===== config.mk =====
export PLATFORM = ihp-sg13g2
export DESIGN_NAME = alu_mc
export DESIGN_NICKNAME = d
export VERILOG_FILES = /design/src/rtl/alu_mc_pkg.sv /design/src/rtl/alu_mc_addcore.sv /design/src/rtl/alu_mc.sv
export SDC_FILE = /design/constraint.sdc
export NUM_CORES = 1
export LEC_CHECK = 0
export ABC_AREA = 1
export BUFFER_PORTS_ARGS = -buffer_cell sg13g2_buf_1
export CORE_UTILIZATION = 60
export CTS_CLUSTER_SIZE = 7
export DETAILED_ROUTE_END_ITERATION = 12
export GPL_ROUTABILITY_DRIVEN = 0
export MAX_ROUTING_LAYER = Metal4
export PLACE_DENSITY_LB_ADDON = 0.08
export SLEW_MARGIN = 40
export SYNTH_ARGS = -nofsm -noshare
export SYNTH_HDL_FRONTEND = slang
export SYNTH_SLANG_ARGS = --single-unit

===== constraint.sdc =====
create_clock -name clk -period 3.3 [get_ports clk]
set_input_delay 0.66 -clock clk [delete_from_list [all_inputs] [get_ports clk]]
set_output_delay 0.66 -clock clk [all_outputs]
set_load 0.005 [all_outputs]

===== src/rtl/alu_mc_pkg.sv =====
// Shared definitions for the multi-cycle ALU.
//   OP_*   : 3-bit operation encodings (000-100 match the single-cycle ALU)
//   FLG_*  : bit positions inside the 8-bit flag vector {S,V,ERR,AC,0,P,Z,C}
//   state_e: control FSM states
package alu_mc_pkg;

   localparam logic [2:0] OP_AND = 3'b000;
   localparam logic [2:0] OP_XOR = 3'b001;
   localparam logic [2:0] OP_ADD = 3'b010;
   localparam logic [2:0] OP_SHR = 3'b011;
   localparam logic [2:0] OP_SHL = 3'b100;
   localparam logic [2:0] OP_MUL = 3'b101;
   localparam logic [2:0] OP_ROR = 3'b110;
   localparam logic [2:0] OP_ILL = 3'b111;

   localparam int unsigned FLG_C   = 0;
   localparam int unsigned FLG_Z   = 1;
   localparam int unsigned FLG_P   = 2;
   localparam int unsigned FLG_AC  = 4;
   localparam int unsigned FLG_ERR = 5;
   localparam int unsigned FLG_V   = 6;
   localparam int unsigned FLG_S   = 7;

   typedef enum logic [1:0] {
      ST_IDLE = 2'd0,
      ST_EXEC = 2'd1,
      ST_DONE = 2'd2
   } state_e;

endpackage


===== src/rtl/alu_mc_addcore.sv =====
// Combinational WIDTH-bit adder with carry-in.
//   a, b : addends
//   cin  : carry-in
//   sum  : WIDTH-bit sum
//   cout : carry out of the MSB
//   aux  : carry out of bit 3 (half-carry)
//   ovf  : two's-complement overflow
module alu_mc_addcore
   import alu_mc_pkg::*;
#(
   parameter int unsigned WIDTH = 8
) (
   input  logic [WIDTH-1:0] a,
   input  logic [WIDTH-1:0] b,
   input  logic             cin,
   output logic [WIDTH-1:0] sum,
   output logic             cout,
   output logic             aux,
   output logic             ovf
);

   logic [WIDTH:0] full;
   logic [4:0]     low;

   always_comb begin
      full = {1'b0, a} + {1'b0, b} + {{WIDTH{1'b0}}, cin};
      low  = {1'b0, a[3:0]} + {1'b0, b[3:0]} + {4'b0000, cin};
      sum  = full[WIDTH-1:0];
      cout = full[WIDTH];
      aux  = low[4];
      // Same-sign operands producing a different-sign result
      ovf  = (a[WIDTH-1] == b[WIDTH-1]) && (sum[WIDTH-1] != a[WIDTH-1]);
   end

endmodule


===== src/rtl/alu_mc.sv =====
// Multi-cycle ALU with valid/ready handshake.
//   clk, rst_n           : clock, async active-low reset
//   in_valid / in_ready  : request handshake (ready only while idle)
//   opsel, a, x          : operation and operands
//   a_inv, x_inv, op_inv : operand / result inversion controls
//   carry_in             : adder carry-in / shift fill bit
//   out_valid / out_ready: result handshake
//   z, z_hi, flags       : result, MUL high half, {S,V,ERR,AC,0,P,Z,C}
module alu_mc
   import alu_mc_pkg::*;
#(
   parameter int unsigned WIDTH = 8
) (
   input  logic             clk,
   input  logic             rst_n,
   input  logic             in_valid,
   output logic             in_ready,
   input  logic [2:0]       opsel,
   input  logic [WIDTH-1:0] a,
   input  logic [WIDTH-1:0] x,
   input  logic             a_inv,
   input  logic             x_inv,
   input  logic             op_inv,
   input  logic             carry_in,
   output logic             out_valid,
   input  logic             out_ready,
   output logic [WIDTH-1:0] z,
   output logic [WIDTH-1:0] z_hi,
   output logic [7:0]       flags
);

   localparam int unsigned SHW = $clog2(WIDTH);
   localparam int unsigned CW  = SHW + 1;

   state_e           state_q;
   logic [CW-1:0]    cnt_q;
   logic [2:0]       op_q;
   logic [WIDTH-1:0] a_q, x_q;
   logic [WIDTH-1:0] hi_q, lo_q;   // MUL {hi,lo} accumulator; lo_q also rotates for ROR
   logic             op_inv_q, cin_q, rc_q;
   logic [WIDTH-1:0] z_q, z_hi_q;
   logic [7:0]       flags_q;
   logic             out_valid_q;

   logic [WIDTH-1:0] a_sel, x_sel;
   logic [WIDTH-1:0] add_a, add_b, add_sum;
   logic             add_cin, add_cout, add_aux, add_ovf;
   logic [WIDTH-1:0] res_z, res_z_hi;
   logic [7:0]       res_flags;
   logic             res_c, res_ac, res_v, res_zero;

   assign a_sel = a_inv ? ~a : a;
   assign x_sel = x_inv ? ~x : x;

   // The adder is shared: MUL partial sums while iterating, otherwise the ADD op.
   always_comb begin
      add_a   = a_q;
      add_b   = x_q;
      add_cin = cin_q;
      if (op_q == OP_MUL) begin
         add_a   = hi_q;
         add_b   = lo_q[0] ? a_q : '0;
         add_cin = 1'b0;
      end
   end

   alu_mc_addcore #(
      .WIDTH(WIDTH)
   ) u_addcore (
      .a    (add_a),
      .b    (add_b),
      .cin  (add_cin),
      .sum  (add_sum),
      .cout (add_cout),
      .aux  (add_aux),
      .ovf  (add_ovf)
   );

   // Final result, valid in the last EXEC cycle (cnt_q == 0)
   always_comb begin
      res_z    = '0;
      res_z_hi = '0;
      res_c    = 1'b0;
      res_ac   = 1'b0;
      res_v    = 1'b0;
      unique case (op_q)
         OP_AND: res_z = (a_q & x_q) ^ {WIDTH{op_inv_q}};
         OP_XOR: res_z = (a_q ^ x_q) ^ {WIDTH{op_inv_q}};
         OP_ADD: begin
            res_z  = add_sum;
            res_c  = add_cout;
            res_ac = add_aux;
            res_v  = add_ovf;
         end
         OP_SHR: begin
            res_z = {cin_q, a_q[WIDTH-1:1]};
            res_c = a_q[0];
         end
         OP_SHL: begin
            res_z = {a_q[WIDTH-2:0], cin_q};
            res_c = a_q[WIDTH-1];
         end
         OP_MUL: begin
            res_z    = lo_q;
            res_z_hi = hi_q;
            res_c    = |hi_q;
         end
         OP_ROR: begin
            res_z = lo_q;
            res_c = rc_q;
         end
         OP_ILL: res_z = '0;
      endcase

      res_zero = (op_q == OP_MUL) ? ({hi_q, lo_q} == '0) : (res_z == '0);

      res_flags = '0;
      if (op_q == OP_ILL) begin
         res_flags[FLG_ERR] = 1'b1;
      end else begin
         res_flags[FLG_S]  = res_z[WIDTH-1];
         res_flags[FLG_V]  = res_v;
         res_flags[FLG_AC] = res_ac;
         res_flags[FLG_P]  = ~^res_z;
         res_flags[FLG_Z]  = res_zero;
         res_flags[FLG_C]  = res_c;
      end
   end

   always_ff @(posedge clk or negedge rst_n) begin
      if (!rst_n) begin
         state_q     <= ST_IDLE;
         cnt_q       <= '0;
         op_q        <= OP_AND;
         a_q         <= '0;
         x_q         <= '0;
         hi_q        <= '0;
         lo_q        <= '0;
         op_inv_q    <= 1'b0;
         cin_q       <= 1'b0;
         rc_q        <= 1'b0;
         z_q         <= '0;
         z_hi_q      <= '0;
         flags_q     <= '0;
         out_valid_q <= 1'b0;
      end else begin
         unique case (state_q)
            ST_IDLE: begin
               if (in_valid) begin
                  a_q      <= a_sel;
                  x_q      <= x_sel;
                  op_q     <= opsel;
                  op_inv_q <= op_inv;
                  cin_q    <= carry_in;
                  rc_q     <= 1'b0;
                  hi_q     <= '0;
                  lo_q     <= (opsel == OP_ROR) ? a_sel : x_sel;
                  // ROR amount comes from raw x, never from the inverted operand
                  if (opsel == OP_MUL)      cnt_q <= CW'(WIDTH);
                  else if (opsel == OP_ROR) cnt_q <= CW'(x[SHW-1:0]);
                  else                      cnt_q <= '0;
                  state_q  <= ST_EXEC;
               end
            end
            ST_EXEC: begin
               if (cnt_q == '0) begin
                  z_q         <= res_z;
                  z_hi_q      <= res_z_hi;
                  flags_q     <= res_flags;
                  out_valid_q <= 1'b1;
                  state_q     <= ST_DONE;
               end else begin
                  cnt_q <= cnt_q - CW'(1);
                  if (op_q == OP_MUL) begin
                     // Add multiplicand if multiplier LSB set, then shift {cout,hi,lo} right
                     hi_q <= {add_cout, add_sum[WIDTH-1:1]};
                     lo_q <= {add_sum[0], lo_q[WIDTH-1:1]};
                  end else if (op_q == OP_ROR) begin
                     lo_q <= {lo_q[0], lo_q[WIDTH-1:1]};
                     rc_q <= lo_q[0];
                  end
               end
            end
            ST_DONE: begin
               if (out_ready) begin
                  out_valid_q <= 1'b0;
                  state_q     <= ST_IDLE;
               end
            end
            default: state_q <= ST_IDLE;
         endcase
      end
   end

   assign in_ready  = (state_q == ST_IDLE);
   assign out_valid = out_valid_q;
   assign z         = z_q;
   assign z_hi      = z_hi_q;
   assign flags     = flags_q;

endmodule


# ---- Word-level counts from Yosys, hierarchy flattened
# Cells that the tools add are included.
# Widths: inputs -> output; s select.
dict set report word_totals {
  ff_bits 68
  out_inout_bits 26
}
dict set report classes {
  add_sub_neg 5
  eq_ne 21
  muxes 43
  bitwise 6
  reduce_logical 19
}
# op n
set ops {}
lappend ops {{$mux 8} 14}
lappend ops {{$pmux 8 s7} 1}
lappend ops {{$pmux 8 s2} 2}
lappend ops {{$xor 8x8->8} 3}
lappend ops {{$eq 3x3->1 const B} 6}
lappend ops {{$logic_not 16->1} 1}
lappend ops {{$not 8->8} 2}
lappend ops {{$ne 2x2->1 const B} 7}
lappend ops {{$mux 1} 12}
lappend ops {{$mux 4} 3}
lappend ops {{$add 8x8->9} 1}
lappend ops {{$add 9x1->9} 1}
lappend ops {{$reduce_and 3->1} 3}
lappend ops {{$and 8x8->8} 1}
lappend ops {{$logic_not 8->1} 1}
lappend ops {{$mux 2} 4}
lappend ops {{$pmux 4 s2} 1}
lappend ops {{$reduce_and 4->1} 2}
lappend ops {{$reduce_or 8->1} 1}
lappend ops {{$reduce_xnor 8->1} 1}
lappend ops {{$eq 3x2->1 const B} 2}
lappend ops {{$mux 3} 2}
lappend ops {{$pmux 2 s3} 1}
lappend ops {{$add 4x4->5} 1}
lappend ops {{other kinds (18)} 21}

# ---- Depth between registers and ports, before layout
# Gate-level depths: netlist (run 1).
dict set report depth {
  depth_word 8
  depth_mapped 26
}

# ---- Cells and area by module
# A second synthesis (run 1) with hierarchy kept.
dict set report unflattened {
  hier_cells 643
  area_unflattened_um2 8554.7
}
# mod instances cells_each area_each_um2
set by_module_without_submodules {}
lappend by_module_without_submodules {alu_mc 1 587 8026.8}
lappend by_module_without_submodules {alu_mc_addcore 1 56 528.0}

# ---- Least setup slack after synthesis (run 1)
# OpenSTA, ideal clock, no wires.
dict set report synth_timing {
  path_kind {register to register}
  start {register op_q[2]}
  end {register flags_q[2] (netlist: flags[2])}
  t_arrival_ns 1.658
  t_required_ns 3.182
  path_slack_ns 1.524
  stages_incl_launch_ff 21
  n_path_buf 2
  cell_sequence {dfrbpq_1 > buf_8 > nand3_1 > buf_4 > o21ai_1 > xnor2_1 > nand2_2 > nand2_2 > xor2_1 > nand2_1 > nand4_1 > xnor2_1 > nand2_1 > nand2_2 > inv_1 > nand2_1 > nand2_1 > nand2_1 > nand2_1 > nand2_1 > nand2_1}
}
dict set report synth_via {
  elab_chain_len 7
}
# element line
set synth_rtl {}
lappend synth_rtl {{from (decl)} alu_mc.sv:37} ;# logic [2:0] op_q;
lappend synth_rtl {{from (signal assigned)} alu_mc.sv:152} ;# op_q <= opsel;
lappend synth_rtl {{$eq 3x3->1} {alu_mc.sv:60, alu_mc.sv:86}}
lappend synth_rtl {{$mux 8} alu_mc.sv:60} ;# if (op_q == OP_MUL) begin
lappend synth_rtl {{$add 8x8->9} alu_mc_addcore.sv:26} ;# full = {1'b0, a} + {1'b0, b} + {{WIDTH{1'b0}}, cin};
lappend synth_rtl {{$add 9x1->9} alu_mc_addcore.sv:26}
lappend synth_rtl {{$pmux 8 s7} alu_mc.sv:86} ;# unique case (op_q)
lappend synth_rtl {{$reduce_xnor 8->1} alu_mc.sv:124} ;# res_flags[FLG_P] = ~^res_z;
lappend synth_rtl {{$mux 3 *} alu_mc.sv:118} ;# if (op_q == OP_ILL) begin
lappend synth_rtl {{to (signal assigned)} alu_mc.sv:169} ;# flags_q <= res_flags;
lappend synth_rtl {{to (decl)} alu_mc.sv:42} ;# logic [7:0] flags_q;
# Mark *: on every way between the ends. The rest lies on a longest branch, timed or not.
# A chain may end at the register's enable or synchronous reset.

# ---- Final worst setup path (run 1)
dict set report layout_timing {
  start {register op_q[0]}
  end {register flags_q[2] (netlist: flags[2])}
}
# The elaborated chain is that of the path after synthesis.

==> results of run 1 <==
==> worst max-delay path: cells and delay by family (launching register included) <==
family / cells / cell delay [ns]
and+or+nand+nor: 13 / 1.10
xor gates and xnor gates: 3 / 0.41
buffers and inverters: 2 / 0.35
DFF: 1 / 0.26
AOI/OAI and AO/OA: 1 / 0.15
==> cells in the mapped netlist <==
cell      number  area share, %
nor2_2         2           0.28
tielo          1          0.092
xnor2_1       10            1.8
a21oi_2        2           0.37
and2_1         3           0.34
nand2_1      110             10
buf_8          3           0.89
buf_4          2           0.37
inv_2          2           0.18
nor2_1        47            4.3
buf_1         17            1.6
or2_1          2           0.23
nand2b_1      19            2.2
xor2_1        21            3.9
o21ai_1       61            7.0
a221oi_1       5           0.92
nor2b_1        4           0.46
a21o_1         3           0.48
nand3_1       32            3.7
inv_4          1           0.14
nand2b_2       1           0.18
nor3_2         1           0.21
a21oi_1       41            4.7
nand2_2       17            2.3
buf_2          3           0.34
nand4_1        5           0.69
dfrbpq_1      67             42
a22oi_1        5           0.69
nor4_1         3           0.41
mux2_1        15            3.4
inv_1         64            4.4
nor2b_2        2           0.32
nor3_1        13            1.5
==> stage by stage <==
step,std cells,hold WS (ns),util (%),cell area [um^2],setup WS (ns)
5_1_grt,675,0.316,67.5,8740,0.688
2_1_floorplan,584,0.275,-,7910,1.52
3_3_place_gp,645,0.278,63.9,8280,1.09
6_report,675,0.290,67.5,8740,0.924
4_1_cts,675,0.292,67.5,8740,0.944
3_5_place_dp,645,0.283,63.9,8280,0.978
==> path summary, 6_finish.rpt <==
| check | from | endpoint | slack (ns) | cells after the start |
|---|---|---|---|---|
| max in group asynchronous | rst_n | hi_q[6] | 1.94 | 4 |
| min in group asynchronous | rst_n | out_valid | 0.63 | 1 |
| worst max register to register | op_q[0] | flags[2] | 0.92 | 19 |
| worst min register to register | flags[6] | flags[6] | 0.29 | 2 |
| worst min-delay path | flags[6] | flags[6] | 0.29 | 2 |
| worst max-delay path | op_q[0] | flags[2] | 0.92 | 19 |
==> logic make-up after synthesis <==
group,synth area share (%)
AO/OA/AOI/OAI,14.2
buffers and inverters,7.89
multiplexers,3.44
other,0.0918
flip-flops,41.5
XOR/XNOR,5.69
AND/OR/NAND/NOR,27.2
==> area by class of cell <==
class	count	area (um^2)	share of cell area, %
sequential	67	3280	37.5
tie	1	7.26	0.0830
timing repair buffer	86	624	7.14
clock buffer	17	392	4.48
multi-input combinational	424	3990	45.7
inverter	67	374	4.27
clock inverter	13	70.8	0.809
==> registers in the layout, indices dropped and copies added (netlist names) <==
register / flops
a_q: 8
hi_q: 8
lo_q: 8
x_q: 8
z_hi: 8
flags: 7
z: 7
cnt_q: 4
op_q: 3
state_q: 2
cin_q: 1
op_inv_q: 1
out_valid: 1
rc_q: 1
==> metal layers <==
layer   vias up  routed length [um]  track usage [%]
Metal4        0                 943           0.0413
Metal5        -                   0                -
Metal2     1775                8030             26.8
Metal1     2120                   -                -
Metal3      129                6590             15.1
==> placed cells by master, fill, tap and decap left out, drive strengths merged <==
cell type,n
a21o,3
a21oi,43
a221oi,5
a22oi,5
and2,3
buf,103
dfrbpq,67
inv,80
mux2,15
nand2,127
nand2b,20
nand3,32
nand4,5
nor2,49
nor2b,6
nor3,14
nor4,3
o21ai,61
or2,2
tielo,1
xnor2,10
xor2,21
==> reports/metrics.yaml, run 1 <==
outcome:
  status: "complete, but fails checks"
  violations: "max-fanout violations"
drt:
  drtIter0Drc: 248
  drtPass1Iterations: 4
  ant_nets: 0
  vias: 4024
  wire_per_inst_um: 23.1
  drt_wl_total_mm: 15.6
  drc: 0
  viasPerCell: 5.96
synth:
  ys_types: 33
  synth.net_count: 611
  yosys_warnings: 1
  synth_seq_cells: 67
  netlist_area_um2: 7910
  netlist_instances: 584
  avgSynthCellArea_um2: 13.5
  ys_seq_area_share_pct: 41.5
sta:
  worst_slew_pin_slew_ns: 0.496
  min_period_ns: 2.38
  maxSlewViolCount: 0
  finalCritPeriodShare_pct: 72.0
  setup_tns_ns: 0
  setup_viol: 0
  fin_skew_ns: 0.00556
  max_freq_mhz: 421
  drv_fanout: 1
  rsz0062_at_grt: "false"
  relSlewSlack_pct: 80.2
  timing_hold_violations_final: 0
place:
  dp_hpwl_mm: 12.9
  io_buffers: 51
clocking:
  cts_sinks: 67
  ctsResizeCount: 0
  clkLatencyLatePin_ns: 0.34
  cts_tree: "built"
  postCtsSetupBuffers: 0
  htreeDepth: 4
  ctsHoldBuffers: 0
  clk_pin_slew_ns: 0.03
  cts_buffers: 17
  cts_root_buf: "buf_4"
  cts.path.max_buffers: 2
floorplanning:
  io_pins: 53
  taps: 0
  start_util_pct: 61.0
  fp.dieArea_um2: 22400
  core.rowCount: 30
  coreArea_um2: 13000
  die-height_um: 150
  die-width_um: 150
final_layout:
  antennaDiodeCount: 0
  layout.nets: 691
  fillCellCount: 674
  area_growth_pct: 10.6
  drive_gt1_share_pct: 6.67
worst_setup_path:
  path_max_fanout: 8
  cp-end-kind: "register"
  path_common_cell: "nand2_1"
  cpPeakStageDelay_ns: 0.26
  worstSetupStartpointType: "register"
  cp.required_ns: 3.52
  cp_cell_sequence: "nand3_1 > buf_1 > buf_1 > o21ai_1 > xnor2_1 > nand2_2 > nand2_2 > xor2_1 > nand2_1 > nand4_1 > xor2_1 > nand2_1 > nand2_2 > nand3_1 > nand2_1 > nand2_1 > nand2_1 > nand2_1 > nand2_1"
  critPathArrivalTime_ns: 2.60
  crit_type: "register to register"
  cp_slowest_cell: "dfrbpq_1"
worst_hold_path:
  hold_class: "register to register"
flow_run:
  cap_violations: 0
grt:
  antenna_found_initial: 0
  grt_use_total_pct: 14.1
  grt_pass1_vias: 4114
  grt_pass1_wl_mm: 25.6
  grt_max_degree: 17
  grt.overflow.total: 0
Power of run 1 is left out: the tool's default activity adds up to more than one toggle a clock period on the data nets, which glitch-free logic cannot reach.
==> run 2: changes to the inputs <==
Settings changed: CORE_UTILIZATION 60 to 54.
Clock period 3.3 ns to 2.1 ns, I/O delays scaled along.
==> run 2 against run 1 <==
Net effect:
- the flow finishes with violations (max-fanout violations, negative setup slack)
- largest cell class unchanged
- cell area grew 5.3%
- worst hold slack lost 0.022 ns
- worst setup slack lost 1.1 ns
- critical endpoint is now op_q[2]
- clock skew grew 0.0055 ns
- via count grew 7.3%
- final cell count grew 8.6%
- routed wire length grew 9.3%
==> reports/metrics.yaml, run 2 (synthesis gave the netlist of run 1 again) <==
outcome:
  status: "complete, but fails checks"
  violations: "max-fanout violations, negative setup slack"
grt:
  gr-usage-metal4_pct: 0.188
  grt.overflow.total: 0
  grt_pass1_vias: 4194
  grt_max_degree: 17
  busiest_layer: "Metal2"
  antenna_found_initial: 0
  grt_pass1_wl_mm: 26.2
  grt_use_total_pct: 13.1
  grtUsagemetal3_pct: 15.6
  metal2_usage_pct: 22.9
final_layout:
  layout_common_cells: "buf_1 (138), nand2_1 (108), inv_1 (77)"
  drive_gt1_share_pct: 7.78
  antennaDiodeCount: 0
  fillCellCount: 763
  layout.nets: 749
  final_common_cell: "buf_1"
  area_growth_pct: 16.5
floorplanning:
  die-height_um: 156
  taps: 0
  io_pins: 53
  coreArea_um2: 14100
  die-width_um: 156
  fp.dieArea_um2: 24300
  core.rowCount: 31
  start_util_pct: 56.0
sta:
  maxSlewViolCount: 0
  min_period_ns: 2.26
  drv_fanout: 1
  setup_viol: 1
  setup_tns_ns: -0.159
  rsz0062_at_grt: "true"
  timing_hold_violations_final: 0
  fin_skew_ns: 0.0111
  finalCritPeriodShare_pct: 108
  worst_slack_ns: -0.159
  relSlewSlack_pct: 82.3
  worst_slew_pin_slew_ns: 0.445
  max_freq_mhz: 443
worst_setup_path:
  crit_type: "register to register"
  crit_buf_inv: 25
  critPathArrivalTime_ns: 2.46
  rrSetupSlack_ns: -0.16
  reg2reg_from: "op_q[2]"
  cpPeakStageDelay_ns: 0.22
  cp-end-kind: "register"
  cp_slowest_cell: "dfrbpq_2"
  r2r_cells: 27
  path_max_fanout: 6
  cp.required_ns: 2.30
  timing.rr.end: "op_q[2]"
  worstSetupStartpointType: "register"
  cp_top_family: "buffers and inverters"
  path_common_cell: "buf_1"
clocking:
  cts_tree: "built"
  clk_pin_slew_ns: 0.03
  cts_root_buf: "buf_4"
  ctsHoldBuffers: 0
  cts_buffers: 17
  cts.path.max_buffers: 2
  clkLatencyLatePin_ns: 0.34
  htreeDepth: 4
  cts_sinks: 67
drt:
  drt_wl_total_mm: 17.0
  wire_per_inst_um: 23.2
  vias: 4319
  drtIter0Drc: 291
  ant_nets: 0
  drtPass1Iterations: 5
  drc: 0
  viasPerCell: 5.89
worst_hold_path:
  hold_depth: 2
  hp-start: "out_ready"
  hold-path-endpoint: "state_q[1]"
  hold_class: "primary input to register"
place:
  dp_hpwl_mm: 13.0
  io_buffers: 51
flow_run:
  cap_violations: 0
-- run 2: through the flow --
stage | hold slack, ns | cell area (um^2) | utilization, % | setup WS, ns | cells
after floorplan | 0.275 | 7910 | - | 0.324 | 584
after global placement | 0.278 | 8410 | 59.5 | 0.131 | 659
after detailed placement | 0.291 | 8410 | 59.5 | -0.0487 | 659
after CTS | 0.257 | 8880 | 62.9 | 0.00142 | 689
after global routing | 0.264 | 9210 | 65.2 | -0.281 | 733
final | 0.268 | 9210 | 65.2 | -0.159 | 733
-- run 2: timing repair --
item                       4_1_cts  5_1_grt
resized for setup                1        7
setup endpoints to repair        1        2
pin swaps                        1       15
setup buffers                    0       46
-- run 2: layout make-up --
type | count | area [um^2] | share of cell area [%]
Multi-Input combinational cell | 424 | 4010 | 43.6
Sequential cell | 67 | 3290 | 35.7
Timing Repair Buffer | 144 | 1070 | 11.6
Clock buffer | 17 | 392 | 4.26
Inverter | 67 | 374 | 4.06
Clock inverter | 13 | 70.8 | 0.768
Tie cell | 1 | 7.26 | 0.0788
-- run 2: worst register-to-register path, stage by stage (launching register included) --
cell,delay (ns)
dfrbpq_2,0.22
buf_1,0.09
buf_1,0.07
buf_1,0.07
buf_1,0.07
buf_1,0.07
buf_1,0.07
buf_1,0.07
buf_1,0.07
buf_1,0.07
buf_1,0.07
buf_1,0.07
buf_1,0.06
buf_1,0.06
buf_1,0.06
buf_1,0.06
buf_1,0.07
buf_1,0.08
buf_1,0.09
buf_1,0.07
buf_1,0.08
buf_1,0.08
buf_1,0.07
buf_1,0.06
buf_1,0.08
buf_1,0.09
nand2_1,0.06
o21ai_1,0.06
-- run 2: metal layers --
| layer | up-vias | routed length (um) |
|---|---|---|
| Metal1 | 2240 | - |
| Metal2 | 1920 | 8200 |
| Metal3 | 159 | 7770 |
| Metal4 | 0 | 1030 |
| Metal5 | - | 0 |
-- run 2: worst max path at each step --
stage | startpoint | end | slack, ns | cells after the start
3_3_place_gp | op_q[2] | flags[1] | 0.13 | 19
6_report | op_q[2] | op_q[2] | -0.16 | 27
2_1_floorplan | op_q[2] | flags[2] | 0.32 | 20
3_5_place_dp | op_q[2] | flags[1] | -0.05 | 19
5_1_grt | op_q[2] | op_q[2] | -0.28 | 27
4_1_cts | op_q[2] | flags[1] | 0.001 | 20
Power of run 2 is left out for the same reason.
==> run 3: changes to the inputs <==
Settings changed: CORE_UTILIZATION 54 to 60.
Clock period 2.1 ns to 2.89 ns, I/O delays scaled along.
==> run 3 against run 2 <==
Net effect:
- the flow finishes with violations (max-fanout violations)
- critical path depth shrank 9
- largest cell class unchanged
- cell area shrank 5.1%
- worst hold slack gained 0.021 ns
- highest routed layer unchanged
- register-to-register slack gained 0.69 ns
- routed wire length shrank 8.7%
==> reports/metrics.yaml, run 3 (synthesis gave the netlist of run 1 again) <==
outcome:
  status: "complete, but fails checks"
  violations: "max-fanout violations"
worst_setup_path:
  worstSetupStartpointType: "register"
  path_max_fanout: 8
  cp.required_ns: 3.11
  r2r_cells: 18
  crit_type: "register to register"
  timing.rr.end: "flags[2]"
  rrSetupSlack_ns: 0.53
  critPathArrivalTime_ns: 2.57
  crit_path_end: "flags[2]"
  worstSetupStartpoint: "op_q[0]"
  reg2reg_from: "op_q[0]"
  cp-end-kind: "register"
floorplanning:
  fp.dieArea_um2: 22400
  io_pins: 53
  taps: 0
  die-height_um: 150
  die-width_um: 150
  start_util_pct: 61.0
  core.rowCount: 30
  coreArea_um2: 13000
drt:
  viasPerCell: 6.14
  ant_nets: 0
  vias: 4135
  drtIter0Drc: 276
  drc: 0
  wire_per_inst_um: 23.1
  drt_wl_total_mm: 15.5
  drtPass1Iterations: 5
place:
  dp_cells: 643
  io_buffers: 51
  dp_hpwl_mm: 12.8
  placed_area_um2: 8280
clocking:
  cts_sinks: 67
  clk_pin_slew_ns: 0.03
  cts_tree: "built"
  clkLatencyLatePin_ns: 0.34
  cts_buffers: 17
  cts.path.max_buffers: 2
  postCtsSetupBuffers: 0
  ctsHoldBuffers: 0
  cts_root_buf: "buf_4"
  htreeDepth: 4
  ctsResizeCount: 0
final_layout:
  finalNonFillerCells: 673
  seq_area_um2: 3280
  antennaDiodeCount: 0
  final_common_cell: "nand2_1"
  layout.nets: 689
  finalInstanceArea_um2: 8740
  multi_input_area_um2: 3990
  drive_gt1_share_pct: 6.98
  layout_common_cells: "nand2_1 (110), buf_1 (82), inv_1 (77)"
  area_growth_pct: 10.5
  fillCellCount: 662
sta:
  rsz0062_at_grt: "false"
  timing_hold_violations_final: 0
  setup_viol: 0
  relSlewSlack_pct: 78.9
  maxSlewViolCount: 0
  drv_fanout: 1
  max_freq_mhz: 424
  finalCritPeriodShare_pct: 81.6
  fin_skew_ns: 0.00937
  worst_slew_pin_slew_ns: 0.529
  min_period_ns: 2.36
  whs_ns: 0.289
  setup_tns_ns: 0
grt:
  grt_pass1_wl_mm: 25.6
  grt_max_degree: 17
  antenna_found_initial: 0
  grt.overflow.total: 0
  grt_use_total_pct: 14.0
  grt_pass1_vias: 4167
worst_hold_path:
  hp-start: "flags[6]"
  hold_class: "register to register"
flow_run:
  cap_violations: 0
==> run 3: stage by stage <==
stage / utilization, % / setup WS (ns)
finish: 67.5 / 0.533
global route: 67.5 / 0.309
CTS: 67.5 / 0.560
detailed placement: 63.9 / 0.572
global placement: 63.9 / 0.727
floorplan: - / 1.11
==> run 3: layout make-up <==
type / count / area share (%)
Inverter: 67 / 4.28
Multi-Input combinational cell: 424 / 45.7
Clock inverter: 13 / 0.810
Clock buffer: 17 / 4.49
Tie cell: 1 / 0.0831
Sequential cell: 67 / 37.6
Timing Repair Buffer: 84 / 7.08
==> run 3: routing by layer <==
metal | global-route usage (%) | part of all wire [%] | wire, um
Metal5 | - | 0 | 0
Metal4 | 0.103 | 4.7 | 737
Metal3 | 14.9 | 42 | 6480
Metal2 | 26.8 | 53 | 8300
==> run 3: critical path, stage by stage (launching register included) <==
cell      delay (ns)
dfrbpq_1        0.25
nand3_1         0.24
buf_1           0.20
buf_1           0.16
a21oi_1         0.15
xnor2_1         0.16
xor2_1          0.13
nand2_1         0.05
nand4_1         0.26
xnor2_1         0.18
nand2_1         0.07
nand2_2         0.08
inv_1           0.04
nand2_1         0.05
nand2_1         0.04
nand2_1         0.05
nand2_1         0.04
nand2_1         0.05
nand2_1         0.04
==> run 3: worst min-delay path by stage <==
| stage | end | slack (ns) | cells after the start |
|---|---|---|---|
| after floorplan | flags[6] | 0.28 | 2 |
| after global placement | out_valid | 0.28 | 2 |
| after detailed placement | flags[6] | 0.28 | 2 |
| after CTS | flags[6] | 0.29 | 2 |
| after global routing | flags[2] | 0.32 | 2 |
| final | flags[6] | 0.29 | 2 |
Power of run 3 is left out for the same reason.
